$ cat src/rtl/sdu_dump_pkg.sv
`default_nettype none
// ============================================================================
// Package : sdu_pkg
// Brief   : Shared op codes, ASCII constants and state encoding for sdu_dump.
// Rev     : 1.0  initial release
// ============================================================================
package sdu_pkg;

    // Command op codes
    localparam logic SDU_OP_REG  = 1'b0;
    localparam logic SDU_OP_DMEM = 1'b1;

    // ASCII characters used in the dump stream
    localparam logic [7:0] ASCII_LF    = 8'h0A;
    localparam logic [7:0] ASCII_COLON = 8'h3A;
    localparam logic [7:0] ASCII_SPACE = 8'h20;
    localparam logic [7:0] ASCII_ZERO  = 8'h30;
    localparam logic [7:0] ASCII_A     = 8'h61;

    // Dump FSM states; ST_PREFIX is only reachable in the prefix build
    typedef enum logic [2:0] {
        ST_IDLE   = 3'd0,
        ST_ADDR   = 3'd1,
        ST_CAPT   = 3'd2,
        ST_PREFIX = 3'd3,
        ST_HEX    = 3'd4,
        ST_SEP    = 3'd5
    } sdu_state_e;

endpackage : sdu_pkg
`default_nettype wire

$ cat src/rtl/sdu_dump_hex_ascii.sv
`default_nettype none
// ============================================================================
// Module  : hex_ascii
// Brief   : Combinational 4-bit nibble to lowercase ASCII hex character.
// Rev     : 1.0  initial release
// ============================================================================
module hex_ascii
    import sdu_pkg::*;
(
    input  logic [3:0] nib,
    output logic [7:0] ascii
);

    // 0-9 map onto '0'..'9', 10-15 onto 'a'..'f'
    always_comb begin
        if (nib < 4'd10) begin
            ascii = ASCII_ZERO + {4'b0000, nib};
        end else begin
            ascii = ASCII_A + ({4'b0000, nib} - 8'd10);
        end
    end

endmodule : hex_ascii
`default_nettype wire

$ cat src/rtl/sdu_dump.sv
`default_nettype none
// ============================================================================
// Module  : sdu_dump
// Brief   : Walks the CPU register file or data memory through the SDU debug
//           read ports and streams each word as a lowercase ASCII hex line
//           on a byte valid/ready interface toward the UART transmitter.
//           Optional macro SDU_DUMP_PREFIX_EN prefixes each line with
//           "<index>: ".
// Rev     : 1.0  initial release
// ============================================================================
module sdu_dump
    import sdu_pkg::*;
(
    input  logic        clk,
    input  logic        rstn,
    input  logic        cmd_valid,
    output logic        cmd_ready,
    input  logic        cmd_op,
    input  logic [31:0] cmd_addr,
    input  logic [7:0]  cmd_len,
    output logic [4:0]  rra0,
    input  logic [31:0] rrd0,
    output logic [31:0] dra0,
    input  logic [31:0] drd0,
    output logic [7:0]  tx_data,
    output logic        tx_valid,
    input  logic        tx_ready,
    output logic        done
);

    sdu_state_e  state_q, state_d;
    logic        op_q,    op_d;
    logic [31:0] idx_q,   idx_d;
    logic [7:0]  cnt_q,   cnt_d;
    logic [31:0] cap_q,   cap_d;
    logic [2:0]  nib_q,   nib_d;
    logic [4:0]  rra0_q,  rra0_d;
    logic [31:0] dra0_q,  dra0_d;
    logic        done_q,  done_d;
`ifdef SDU_DUMP_PREFIX_EN
    // 0: index nibbles, 1: colon, 2: space
    logic [1:0]  sub_q,   sub_d;
`endif

    logic [31:0] idx_next;
    logic [31:0] nib_src;
    logic [31:0] nib_shifted;
    logic [4:0]  nib_shamt;
    logic [3:0]  hex_in;
    logic [7:0]  hex_out;
    logic        xfer;

    hex_ascii u_hex_ascii (
        .nib   (hex_in),
        .ascii (hex_out)
    );

    // Next index: register numbers wrap in 5 bits, memory words in 32 bits
    always_comb begin
        if (op_q == SDU_OP_REG) begin
            idx_next = {27'd0, idx_q[4:0] + 5'd1};
        end else begin
            idx_next = idx_q + 32'd1;
        end
    end

    // Select the nibble (MSB first) feeding the single hex converter
    always_comb begin
        nib_src = cap_q;
`ifdef SDU_DUMP_PREFIX_EN
        if (state_q == ST_PREFIX) begin
            nib_src = idx_q;
        end
`endif
        nib_shamt   = 5'd28 - {nib_q, 2'b00};
        nib_shifted = nib_src >> nib_shamt;
        hex_in      = nib_shifted[3:0];
    end

    // Byte output mux; all non-emitting states present a zero byte
    always_comb begin
        tx_valid = 1'b0;
        tx_data  = 8'h00;
        case (state_q)
            ST_HEX: begin
                tx_valid = 1'b1;
                tx_data  = hex_out;
            end
            ST_SEP: begin
                tx_valid = 1'b1;
                tx_data  = ASCII_LF;
            end
`ifdef SDU_DUMP_PREFIX_EN
            ST_PREFIX: begin
                tx_valid = 1'b1;
                case (sub_q)
                    2'd1:    tx_data = ASCII_COLON;
                    2'd2:    tx_data = ASCII_SPACE;
                    default: tx_data = hex_out;
                endcase
            end
`endif
            default: ;
        endcase
    end

    assign xfer      = tx_valid & tx_ready;
    assign cmd_ready = (state_q == ST_IDLE);
    assign rra0      = rra0_q;
    assign dra0      = dra0_q;
    assign done      = done_q;

    // Next-state logic: command accept, word walk and byte sequencing
    always_comb begin
        state_d = state_q;
        op_d    = op_q;
        idx_d   = idx_q;
        cnt_d   = cnt_q;
        cap_d   = cap_q;
        nib_d   = nib_q;
        rra0_d  = rra0_q;
        dra0_d  = dra0_q;
        done_d  = 1'b0;
`ifdef SDU_DUMP_PREFIX_EN
        sub_d   = sub_q;
`endif
        case (state_q)
            ST_IDLE: begin
                if (cmd_valid) begin
                    op_d  = cmd_op;
                    idx_d = (cmd_op == SDU_OP_REG) ? {27'd0, cmd_addr[4:0]} : cmd_addr;
                    cnt_d = cmd_len;
                    if (cmd_len == 8'd0) begin
                        done_d = 1'b1;
                    end else begin
                        state_d = ST_ADDR;
                        if (cmd_op == SDU_OP_REG) begin
                            rra0_d = cmd_addr[4:0];
                        end else begin
                            dra0_d = cmd_addr;
                        end
                    end
                end
            end
            ST_ADDR: begin
                cap_d   = (op_q == SDU_OP_REG) ? rrd0 : drd0;
                state_d = ST_CAPT;
            end
            ST_CAPT: begin
                nib_d = 3'd0;
`ifdef SDU_DUMP_PREFIX_EN
                sub_d   = 2'd0;
                state_d = ST_PREFIX;
`else
                state_d = ST_HEX;
`endif
            end
`ifdef SDU_DUMP_PREFIX_EN
            ST_PREFIX: begin
                if (xfer) begin
                    case (sub_q)
                        2'd0: begin
                            if (nib_q == 3'd7) begin
                                nib_d = 3'd0;
                                sub_d = 2'd1;
                            end else begin
                                nib_d = nib_q + 3'd1;
                            end
                        end
                        2'd1: sub_d = 2'd2;
                        default: begin
                            sub_d   = 2'd0;
                            nib_d   = 3'd0;
                            state_d = ST_HEX;
                        end
                    endcase
                end
            end
`endif
            ST_HEX: begin
                if (xfer) begin
                    if (nib_q == 3'd7) begin
                        state_d = ST_SEP;
                    end else begin
                        nib_d = nib_q + 3'd1;
                    end
                end
            end
            ST_SEP: begin
                if (xfer) begin
                    cnt_d = cnt_q - 8'd1;
                    idx_d = idx_next;
                    if (cnt_q == 8'd1) begin
                        done_d  = 1'b1;
                        state_d = ST_IDLE;
                    end else begin
                        state_d = ST_ADDR;
                        if (op_q == SDU_OP_REG) begin
                            rra0_d = idx_next[4:0];
                        end else begin
                            dra0_d = idx_next;
                        end
                    end
                end
            end
            default: state_d = ST_IDLE;
        endcase
    end

    // State and datapath registers with synchronous active-low reset
    always_ff @(posedge clk) begin
        if (!rstn) begin
            state_q <= ST_IDLE;
            op_q    <= SDU_OP_REG;
            idx_q   <= 32'd0;
            cnt_q   <= 8'd0;
            cap_q   <= 32'd0;
            nib_q   <= 3'd0;
            rra0_q  <= 5'd0;
            dra0_q  <= 32'd0;
            done_q  <= 1'b0;
`ifdef SDU_DUMP_PREFIX_EN
            sub_q   <= 2'd0;
`endif
        end else begin
            state_q <= state_d;
            op_q    <= op_d;
            idx_q   <= idx_d;
            cnt_q   <= cnt_d;
            cap_q   <= cap_d;
            nib_q   <= nib_d;
            rra0_q  <= rra0_d;
            dra0_q  <= dra0_d;
            done_q  <= done_d;
`ifdef SDU_DUMP_PREFIX_EN
            sub_q   <= sub_d;
`endif
        end
    end

endmodule : sdu_dump
`default_nettype wire

$ cat config.mk
export PLATFORM = asap7
export DESIGN_NAME = sdu_dump
export DESIGN_NICKNAME = d
export VERILOG_FILES = /design/src/rtl/sdu_dump_pkg.sv /design/src/rtl/sdu_dump_hex_ascii.sv /design/src/rtl/sdu_dump.sv
export SDC_FILE = /design/constraint.sdc
export NUM_CORES = 1
export LEC_CHECK = 0
export BUFFER_PORTS_ARGS = -buffer_cell BUFx4_ASAP7_75t_R
export CAP_MARGIN = 20
export CORE_UTILIZATION = 53
export CORNER = BC
export DETAILED_ROUTE_END_ITERATION = 16
export PLACE_DENSITY = 0.9
export SYNTH_ARGS = -nofsm -noshare
export SYNTH_HDL_FRONTEND = slang
export SYNTH_HIERARCHICAL = 1
export SYNTH_MINIMUM_KEEP_SIZE = 0
export SYNTH_SLANG_ARGS = --single-unit
$ cat constraint.sdc
# times in ps, capacitances in fF
create_clock -name clk -period 410 [get_ports clk]
set_input_delay 41 -clock clk [delete_from_list [all_inputs] [get_ports clk]]
set_output_delay 41 -clock clk [all_outputs]
set_load 5 [all_outputs]
==> metrics.md, run 1 <==
| Metric | Value |
|---|---|
| Global-route wire length before repair | 3480 um |
| Floorplan die height | 15.9 um |
| Violation count after the first detailed-route iteration | 288 |
| Total negative slack for setup checks | 0 ps |
| Initial Util | 53.5% |
| Required time of the critical path | 369 ps |
| Cts repair resizes | 0 |
| Clock Pin Slew Worst Setup and Hold Paths | 11 ps |
| Number of core rows | 51 |
| Power dissipated by switching net loads | 0.691 mW |
| Relative contribution of combinational cells to total power | 36.9% |
| Number of global-route vias before repair | 7,500 |
| Amount of wire on M4 after detailed routing | 232 um |
| Routability Congestion | 0.585 |
| Inserted Clock Buffers | 17 |
| Buffers inserted during post-CTS setup optimization | 0 |
| Async set-or-reset flop fraction in the synthesized netlist | 0% |
| M3 wire length | 1020 um |
| Post-synthesis net count | 962 |
| Startpoint Class | flip-flop |
| Worst-path fanout max | 13 |
| Final setup skew | 4.27 ps |
| Die ar. | 252 um2 |
| Seq/Total Area, Yosys | 33.5% |
| Post-synth design cell area | 102 um2 |
| Post-DP HPWL | 1560 um |
| Unrepaired setup endpoints after global routing | no |
| CTS max path bufs | 2 |
| Maximum number of pins on one net before global-route repair | 106 |
| Number of nets in the finished design | 1,082 |
| Synthesized instance count | 853 |
| Switching fraction of total power | 34.3% |
| ANT cells | 0 |
| # setup viols final | 0 |
| Synth warn | 33 |
| Max-capacitance violation count | 0 |
| Final-report max-slew violation count | 0 |
| Final count of hold timing violations | 0 |
| Leakage power figure | 79.8 nW |
| Int Pwr | 1.33 mW |
| Core Footprint | 190 um2 |
| Post-detailed-routing wire length | 2160 um |
| Total of flip-flops plus latches after synthesis | 117 |
| Leading post-synthesis cells by cell area | DFFHQNx1 (33%), OA211x2 (12%), NAND2x1 (7.8%) |
| Pwr/cell area | 16,400 mW/mm2 |
| Clock Sinks | 117 |
| CTS Hold Bufs | 0 |
| Root Driver | BUFx4 |
| Yosys top cell area share | 33.5% |
| Result of the run | finished clean |
| Category of the critical setup timing path | flip-flop to primary output |
| Via count | 8,092 |
| Worst rel slew slack | 50.5% |
| IO Port Bufs | 155 |
| Drc violations | 0 |
| Count of distinct cell types in the synthesized netlist | 38 |
| Number of H-tree branching levels | 4 |
| Crit path DAT | 308 ps |
| Hold Crit Class | input port to flip-flop |
| Least-Margin Pin Slew | 158 ps |
| Maximum VDD drop | 4560 uV |
| Average wire per cell in the routed design | 1.99 um |
| Clock power frac | 27.2% |
| Total congestion overflow after global routing | 0 |
| Fraction of the cycle the final worst path needs | 85.1% |
| Die outline width | 15.9 um |
| I/O pin cnt | 157 |
| CTS tree | built |
| Post-layout min period | 349 ps |
| First drt pass iteration count | 4 |
| M2 Routed Length | 809 um |
| Dominant cell type by area after synthesis | DFFHQNx1 |
| Final design utilization | 64.6% |
| Top flip-flop cell by instance count after synthesis | DFFHQNx1 |
| Layout-stage area growth over the synthesis result | 20.8% |
| Highest Clock Rate | 2870 MHz |
| Global routing usage summed across all routing layers | 10.5% |
| DRT antenna net count | 0 |
| Via density per instance | 7.44 |
| Clock Latency Late Sink | 62 ps |
| Share of layout cells above drive strength 1 | 43.4% |
| Element type at the critical path end | primary output |
| Reg power frac | 35.9% |
| Synth Area per Inst | 0.119 um2 |
-- per-stage QoR --
step / worst slack [ps] / cells / hold slack [ps] / power, mW / area (um2)
global route: 50.0 / 1088 / 0.425 / 2.07 / 123
detailed placement: 107 / 1056 / 42.4 / 1.48 / 117
global placement: 112 / 1056 / 42.5 / 1.47 / 117
floorplan: 159 / 853 / 40.5 / 1.32 / 102
finish: 61.1 / 1088 / 3.89 / 2.02 / 123
CTS: 61.2 / 1088 / 2.09 / 2.02 / 123
-- flip-flops by register name (all words and copies together), names as in the netlist --
name     flops
cap_q       32
dra0        32
idx_q       32
cnt_q        8
rra0         5
nib_q        3
state_q      3
done         1
op_q         1
-- per-layer routing --
layer	track usage (%)	up-vias	part of all wire, %
M4	3.83	117	11
M3	20.3	542	47
M7	0	-	0
M5	3.32	2	4.5
M1	-	3235	-
M6	0	0	0
M2	24.1	4196	37
-- power groups by stage --
| stage | Combinational (mW) | Sequential, mW | Clock, mW |
|---|---|---|---|
| finish | 0.744 | 0.724 | 0.549 |
| global route | 0.775 | 0.730 | 0.567 |
| CTS | 0.744 | 0.724 | 0.551 |
| detailed placement | 0.741 | 0.736 | 0 |
| global placement | 0.734 | 0.735 | 0 |
| floorplan | 0.608 | 0.716 | 0 |
-- worst max-delay path: stages (launching register included) --
cell and delay [ps]:
DFFHQNx1 62, INVx1 33, OA211x2 38, OR3x1 21, OA21x2 14, INVx1 11, AO21x1 18, OAI21x1 8
OA21x2 17, BUFx4 21
-- cells in the final DEF, fill, tap and decap left out, types with 12 or more instances in the layout --
| master | instances |
|---|---|
| OR4x1 | 24 |
| BUFx4 | 156 |
| OA21x2 | 29 |
| INVx1 | 87 |
| AND2x2 | 55 |
| AO21x1 | 81 |
| BUFx10 | 16 |
| BUFx3 | 12 |
| NOR2x1 | 18 |
| OA211x2 | 107 |
| NAND2x1 | 91 |
| AND3x1 | 38 |
| OR2x2 | 25 |
| DFFHQNx1 | 117 |
| OR3x1 | 38 |
-- layout make-up --
type | instances | area, um2
tie cells | 2 | 0.0875
inverters | 89 | 3.92
clock inverters | 12 | 1.90
flip-flops and latches | 117 | 34.1
well taps | 102 | 2.97
repair buffers | 168 | 17.0
fillers | 938 | 67.3
clock buffers | 20 | 4.36
multi-input cells | 578 | 58.6
-- Yosys cell counts, types with 7 or more instances --
| cell | instances |
|---|---|
| INVx1 | 87 |
| OA21x2 | 29 |
| AOI221x1 | 11 |
| NAND2x1 | 91 |
| OA211x2 | 107 |
| AND2x2 | 55 |
| BUFx2 | 60 |
| OR4x1 | 25 |
| AOI21x1 | 7 |
| OR2x2 | 25 |
| DFFHQNx1 | 117 |
| AND3x1 | 38 |
| OAI21x1 | 11 |
| OR3x1 | 38 |
| AO21x1 | 81 |
| NOR2x1 | 18 |
-- path summary, 6_finish.rpt --
check        slack, ps    endpoint  cells past startpoint    startpoint
min reg2reg         43    dra0[28]                      1      dra0[28]
max                 61  tx_data[1]                      9      nib_q[0]
max reg2reg         99    idx_q[0]                      9    state_q[0]
min                  4    dra0[28]                      3  cmd_addr[28]
-- logic make-up (layout without fill, tap and decap cells) --
kind of cell / after synthesis / count (layout) / synth area share [%]
compound gates: 267 / 267 / 29.5
xor+xnor: 5 / 5 / 0.802
buf+inv: 156 / 289 / 8.86
flops: 117 / 117 / 33.5
other cells: 2 / 2 / 0.0859
simple gates: 306 / 306 / 27.3
(Power assumes the default switching activity.)
==> run 2, diff against run 1 <==
==> constraint.sdc (replaced) <==
# times in ps, capacitances in fF
create_clock -name clk -period 340 [get_ports clk]
set_input_delay 34 -clock clk [delete_from_list [all_inputs] [get_ports clk]]
set_output_delay 34 -clock clk [all_outputs]
set_load 5 [all_outputs]
==> run 2 against run 1 <==
Against the previous run:
- first-iteration DRC count rose by 22%
- utilization up 0.53 points
- via count grew 1.4%
- critical endpoint is now tx_data[2]
- worst setup slack worse by 51 ps
- final area increased by 0.82%
- largest power group unchanged
- cell count rose by 0.46%
==> metrics.md, run 2 (synthesis gave the netlist of run 1 again) <==
| Metric | Value |
|---|---|
| Clock Latency Late Sink | 62 ps (about the same) |
| Violation count after the first detailed-route iteration | 350 (+22%) |
| Worst-path fanout max | 36 (+23) |
| Inserted Clock Buffers | 17 (unchanged) |
| Highest Clock Rate | 3030 MHz |
| CTS tree | built |
| DRT antenna net count | 0 (unchanged) |
| Maximum number of pins on one net before global-route repair | 83 (-22%) |
| Via count | 8,202 (+1.4%) |
| Die ar. | 252 um2 (unchanged) |
| Layout filler cell count | 982 (+4.7%) |
| Final Instance Count excl. Fillers | 1,093 (+0.46%) |
| Cell area after layout | 124 um2 (+0.82%) |
| Total negative slack for setup checks | 0 ps (unchanged) |
| Total congestion overflow after global routing | 0 (unchanged) |
| Final setup skew | 3.48 ps (-0.790 ps) |
| I/O pin cnt | 157 (unchanged) |
| Placed cell area | 117 um2 (about the same) |
| Post-DP HPWL | 1590 um (+1.7%) |
| Hold path endpoint | cnt_q[4] |
| Leakage power figure | 81.0 nW (+1.6%) |
| Die outline width | 15.9 um (unchanged) |
| IO Port Bufs | 155 (unchanged) |
| Int Pwr | 1.68 mW (+27%) |
| Top cell family by delay on the critical path | simple AND/OR/NAND/NOR gates |
| Result of the run | finished clean |
| Unrepaired setup endpoints after global routing | no |
| CTS max path bufs | 2 (unchanged) |
| Number of core rows | 51 (unchanged) |
| Number of global-route vias before repair | 7,744 (+3.3%) |
| Routability Congestion | 0.578 (-1.2%) |
| Fraction of the cycle the final worst path needs | 97.1% |
| Final count of hold timing violations | 0 (unchanged) |
| Initial Util | 53.5% (unchanged) |
| Clock Sinks | 117 (unchanged) |
| Average wire per cell in the routed design | 2.02 um (+1.6%) |
| Required time of the critical path | 306 ps (-63 ps) |
| Element type at the critical path end | primary output |
| Relative contribution of combinational cells to total power | 35.8% (-1.1 points) |
| Number of nets in the finished design | 1,087 (+0.46%) |
| Reg power frac | 34.9% (-1.0 points) |
| FF-to-FF End | idx_q[25] |
| Final-report max-slew violation count | 0 (unchanged) |
| Reg-to-reg startpoint | state_q[0] |
| Post-detailed-routing wire length | 2210 um (+2.0%) |
| Root Driver | BUFx4 |
| # setup viols final | 0 (unchanged) |
| Category of the critical setup timing path | flip-flop to primary output |
| Max-capacitance violation count | 0 (unchanged) |
| Setup slack, reg-to-reg | 57 ps (-42 ps) |
| Cell total after placement | 1,055 (-0.095%) |
| Worst rel slew slack | 56.5% (+6.0 points) |
| Clock power frac | 29.3% (+2.1 points) |
| Crit-path cells | BUFx3 > NAND2x1 > OA211x2 > OR3x1 > OA21x2 > OR3x1 > AND2x4 > AND2x2 > BUFx4 |
| Commonest non-fill, non-tap cell in the layout | BUFx4 |
| Worst Reg2Reg Path Length in Cells | 8 (-1) |
| HP Start | cmd_len[4] |
| Final design utilization | 65.2% (+0.53 points) |
| Floorplan die height | 15.9 um (unchanged) |
| Maximum VDD drop | 5960 uV (+31%) |
| Power dissipated by switching net loads | 0.821 mW (+19%) |
| Crit path DAT | 296 ps (-12 ps) |
| Critical-path top delay cell | BUFx3 |
| Hold Crit Class | input port to flip-flop |
| Via density per instance | 7.50 (+0.90%) |
| Global routing usage summed across all routing layers | 10.9% (+0.33 points) |
| CP Buf/Inv Count | 2 (-1) |
| Number of H-tree branching levels | 4 (unchanged) |
| Clock Pin Slew Worst Setup and Hold Paths | 11 ps (about the same) |
| Share of layout cells above drive strength 1 | 43.9% (+0.49 points) |
| ANT cells | 0 (unchanged) |
| Global-route wire length before repair | 3570 um (+2.4%) |
| Top library cells by usage in the layout, fill and taps aside | BUFx4 (156), DFFHQNx1 (116), OA211x2 (107), NAND2x1 (91), INVx1 (86) |
| First drt pass iteration count | 4 (unchanged) |
| Startpoint Class | flip-flop |
| Least-Margin Pin Slew | 139 ps (-19.2 ps) |
| Number of cells on the worst hold path | 4 (+1) |
| Pwr/cell area | 20,200 mW/mm2 (+23%) |
| Drc violations | 0 (unchanged) |
| Switching fraction of total power | 32.8% (-1.5 points) |
| Post-layout min period | 330 ps |
| Post-route worst hold slack | 3.96 ps (+0.0741 ps) |
| CP max stage delay | 39 ps (-23 ps) |
| Core Footprint | 190 um2 (unchanged) |
| Most Frequent Cell on Critical Path | OR3x1 |
| Layout-stage area growth over the synthesis result | 21.8% |
==> run 2: changes by cell type in the layout (fill, tap and decap cells not counted), sizes merged <==
| cell | delta |
|---|---|
| CKINVDC | -1 |
| BUF | +9 |
| INV | -3 |
==> run 2: final cells by class <==
type	count	area (um2)	share of cell area (%)
Multi-Input combinational cell	578	58.6	47.3
Tie cell	2	0.0875	0.0705
Tap cell	102	2.97	2.40
Sequential cell	117	34.1	27.5
Clock buffer	24	5.50	4.43
Clock inverter	8	1.21	0.976
Inverter	89	3.94	3.17
Timing Repair Buffer	173	17.5	14.1
==> run 2: metal layers <==
layer	wire length, um	track usage, %	up-vias
M6	0	0	0
M1	-	-	3245
M7	0	0	-
M2	793	24.4	4261
M3	1050	21.3	586
M5	100	3.17	0
M4	259	4.20	110
==> run 2: what timing repair did <==
action / 4_1_cts / 5_1_grt
endpoints found under the hold margin: 6 / 0
resized for setup: 1 / 1
hold buffers: 6 / 0
endpoints found under the setup margin: 3 / 1
setup buffers: 0 / 0
==> run 2: power by group through the flow <==
stage	sequential, mW	combinational (mW)	clock (mW)
floorplan	0.863	0.733	0
global placement	0.887	0.880	0
detailed placement	0.888	0.889	0
CTS	0.874	0.895	0.734
global route	0.884	0.933	0.753
finish	0.875	0.896	0.733
==> run 2: through the flow <==
| step | setup slack, ps | power, mW |
|---|---|---|
| finish | 9.81 | 2.50 |
| global route | 1.36 | 2.57 |
| CTS | 11.0 | 2.50 |
| detailed placement | 64.2 | 1.78 |
| global placement | 68.5 | 1.77 |
| floorplan | 96.2 | 1.60 |
==> run 2: how the worst max path moves through the flow <==
stage,startpoint,to,cells after the start
6_report,nib_q[1],tx_data[2],9
5_1_grt,nib_q[1],tx_data[2],10
4_1_cts,nib_q[0],tx_data[2],8
3_5_place_dp,nib_q[0],tx_data[2],8
3_3_place_gp,nib_q[0],tx_data[2],8
2_1_floorplan,nib_q[1],tx_data[2],9
==> run 2: tightest hold or removal path, stage by stage <==
cell     delay, ps
BUFx4           16
AOI22x1          8
OAI22x1          6
AND2x2          13
==> run 3, diff against run 2 <==
--- a/config.mk
+++ b/config.mk
@@ -9,6 +9,7 @@
 export CAP_MARGIN = 20
 export CORE_UTILIZATION = 53
 export CORNER = BC
+export CTS_BUF_LIST = BUFx2_ASAP7_75t_R BUFx4_ASAP7_75t_R BUFx8_ASAP7_75t_R
 export DETAILED_ROUTE_END_ITERATION = 16
 export PLACE_DENSITY = 0.9
 export SYNTH_ARGS = -nofsm -noshare
==> run 3 against run 2 <==
Against the previous run:
- register-to-register slack improved by 2 ps
- clock power decreased by 32%
- fmax increased by 0.99%
- hold slack got worse by 1.9 ps
- sequential cell count unchanged
- routed wire length decreased by 1.0%
- sequential share of layout area increased by 0.50 points
- die area unchanged
- critical path type unchanged
- largest cell class unchanged
==> metrics.md, run 3 (synthesis gave the netlist of run 1 again) <==
| Metric | Value |
|---|---|
| Element type at the critical path end | primary output |
| Post-layout min period | 327 ps (-3.24 ps) |
| Crit path launch | nib_q[0] |
| Number of nets in the finished design | 1,084 (-0.28%) |
| Clock Sinks | 117 (unchanged) |
| Root Driver | BUFx4 |
| Initial Util | 53.5% (unchanged) |
| M3 wire length | 1030 um (-1.8%) |
| Top library cells by usage in the layout, fill and taps aside | BUFx4 (156), DFFHQNx1 (116), OA211x2 (107), NAND2x1 (91), INVx1 (87) |
| Setup slack, reg-to-reg | 59 ps (+2 ps) |
| Buffers inserted during post-CTS setup optimization | 0 (unchanged) |
| Final count of hold timing violations | 0 (unchanged) |
| CP max stage delay | 57 ps (+18 ps) |
| Int Pwr | 1.46 mW (-13%) |
| Amount of wire on M4 after detailed routing | 252 um (-2.7%) |
| Floorplan die height | 15.9 um (unchanged) |
| # setup viols final | 0 (unchanged) |
| Most Frequent Cell on Critical Path | OR3x1 |
| Maximum number of pins on one net before global-route repair | 83 (unchanged) |
| DRT antenna net count | 0 (unchanged) |
| Unrepaired setup endpoints after global routing | no |
| IO Port Bufs | 155 (unchanged) |
| Clock Latency Late Sink | 58 ps (-4 ps) |
| CTS tree | built |
| Maximum VDD drop | 5440 uV (-8.7%) |
| Highest Clock Rate | 3060 MHz (+0.99%) |
| Category of the critical setup timing path | flip-flop to primary output |
| Via count | 8,211 (+0.11%) |
| Clock Pin Slew Worst Setup and Hold Paths | 12 ps (about the same) |
| Via density per instance | 7.53 (+0.39%) |
| Reg-to-reg startpoint | state_q[0] |
| Share of layout cells above drive strength 1 | 43.6% (-0.27 points) |
| Die ar. | 252 um2 (unchanged) |
| Max-capacitance violation count | 0 (unchanged) |
| Crit path to | tx_data[2] |
| Least-Margin Pin Slew | 143 ps (+3.40 ps) |
| Drc violations | 0 (unchanged) |
| Total negative slack for setup checks | 0 ps (unchanged) |
| Global-route wire length before repair | 3520 um (-1.4%) |
| Final-report max-slew violation count | 0 (unchanged) |
| Final setup skew | 3.60 ps (+0.125 ps) |
| Fraction of the cycle the final worst path needs | 96.2% (-0.95 points) |
| Post-DP HPWL | 1590 um (unchanged) |
| Crit path DAT | 293 ps (-3 ps) |
| Reg power frac | 38.5% (+3.6 points) |
| Result of the run | finished clean |
| Worst rel slew slack | 55.4% (-1.1 points) |
| Commonest non-fill, non-tap cell in the layout | BUFx4 |
| Number of global-route vias before repair | 7,717 (-0.35%) |
| Worst-path fanout max | 13 (-64%) |
| Total congestion overflow after global routing | 0 (unchanged) |
| Layout filler cell count | 1,009 (+2.7%) |
| Layout-stage area growth over the synthesis result | 19.6% |
| ANT cells | 0 (unchanged) |
| Pwr/cell area | 18,600 mW/mm2 (-7.8%) |
| Routability Congestion | 0.578 (unchanged) |
| Die outline width | 15.9 um (unchanged) |
| Power dissipated by switching net loads | 0.806 mW (-1.8%) |
| Leakage power figure | 78.5 nW (-3.1%) |
| M2 Routed Length | 797 um (+0.50%) |
| Final Instance Count excl. Fillers | 1,090 (-0.27%) |
| Cell total after placement | 1,055 (unchanged) |
| Relative contribution of combinational cells to total power | 39.4% (+3.6 points) |
| FF-to-FF End | idx_q[20] |
| CTS max path bufs | 2 (unchanged) |
| Clock power frac | 22.1% (-7.2 points) |
| Switching fraction of total power | 35.5% (+2.8 points) |
| Number of core rows | 51 (unchanged) |
| I/O pin cnt | 157 (unchanged) |
| First drt pass iteration count | 4 (unchanged) |
| Number of H-tree branching levels | 4 (unchanged) |
| Violation count after the first detailed-route iteration | 372 (+6.3%) |
| Crit-path cells | INVx1 > OA211x2 > OR3x1 > OA21x2 > OR3x1 > AND2x4 > AND2x2 > BUFx4 |
| Startpoint Class | flip-flop |
| Worst Reg2Reg Path Length in Cells | 8 (unchanged) |
| Required time of the critical path | 306 ps (about the same) |
| Global routing usage summed across all routing layers | 10.6% (-0.22 points) |
| Core Footprint | 190 um2 (unchanged) |
| Hold Crit Class | input port to flip-flop |
| Average wire per cell in the routed design | 2.00 um (-0.77%) |
| Critical-path top delay cell | DFFHQNx2 |
| Inserted Clock Buffers | 17 (unchanged) |
| Post-detailed-routing wire length | 2180 um (-1.0%) |
## run 3: worst min path at each step
stage | startpoint | end | slack [ps] | depth (start not counted)
finish | cmd_addr[24] | dra0[24] | 2 | 3
global route | cmd_len[2] | cnt_q[2] | 0.2 | 3
CTS | cmd_addr[26] | dra0[26] | 0.4 | 3
detailed placement | dra0[26] | dra0[26] | 42 | 1
global placement | dra0[26] | dra0[26] | 42 | 1
floorplan | dra0[22] | dra0[22] | 41 | 1
## run 3: worst max-delay path, delay by kind of cell, from the launching register on
kind,cells,cell delay (ps)
flops,1,57
compound gates,2,52
simple gates,4,75
buf+inv,2,49
## run 3: power groups by stage
stage / registers, mW / clock network [mW] / logic, mW
CTS: 0.873 / 0.502 / 0.892
finish: 0.874 / 0.500 / 0.894
floorplan: 0.863 / 0 / 0.733
global placement: 0.887 / 0 / 0.880
global route: 0.883 / 0.520 / 0.932
detailed placement: 0.888 / 0 / 0.889
## run 3: cell type report
cell class | instances | area (um2) | share of cell area, %
multi-input combinational | 578 | 58.6 | 48.1
sequential | 117 | 34.1 | 28.0
timing repair buffer | 170 | 17.3 | 14.2
inverter | 89 | 3.92 | 3.22
clock buffer | 18 | 3.08 | 2.53
tap | 102 | 2.97 | 2.44
clock inverter | 14 | 1.65 | 1.35
tie | 2 | 0.0875 | 0.0718
## run 3: stage by stage
stage | utilization (%) | worst slack (ps) | power, mW | hold slack (ps) | cell area [um2]
after global routing | 64.0 | 5.17 | 2.33 | 0.238 | 122
after CTS | 63.9 | 2.90 | 2.27 | 0.404 | 122
after global placement | 61.4 | 68.5 | 1.77 | 42.4 | 117
after detailed placement | 61.4 | 64.2 | 1.78 | 42.5 | 117
final | 64.0 | 13.0 | 2.27 | 2.07 | 122
after floorplan | - | 96.2 | 1.60 | 40.5 | 102
## run 3: what timing repair did
item                                   in CTS  in global routing
gates resized for setup                     0                  1
hold buffers                                0                  3
endpoints found under the hold margin       0                  3
setup endpoints to repair                   0                  4
## run 3: per-layer routing
metal	vias up	part of all wire, %	global-route usage, %
M1	3239	-	-
M2	4321	37	24.2
M3	543	47	20.8
M4	108	12	3.88
M5	0	4.5	3.12
M6	0	0	0
M7	-	0	0
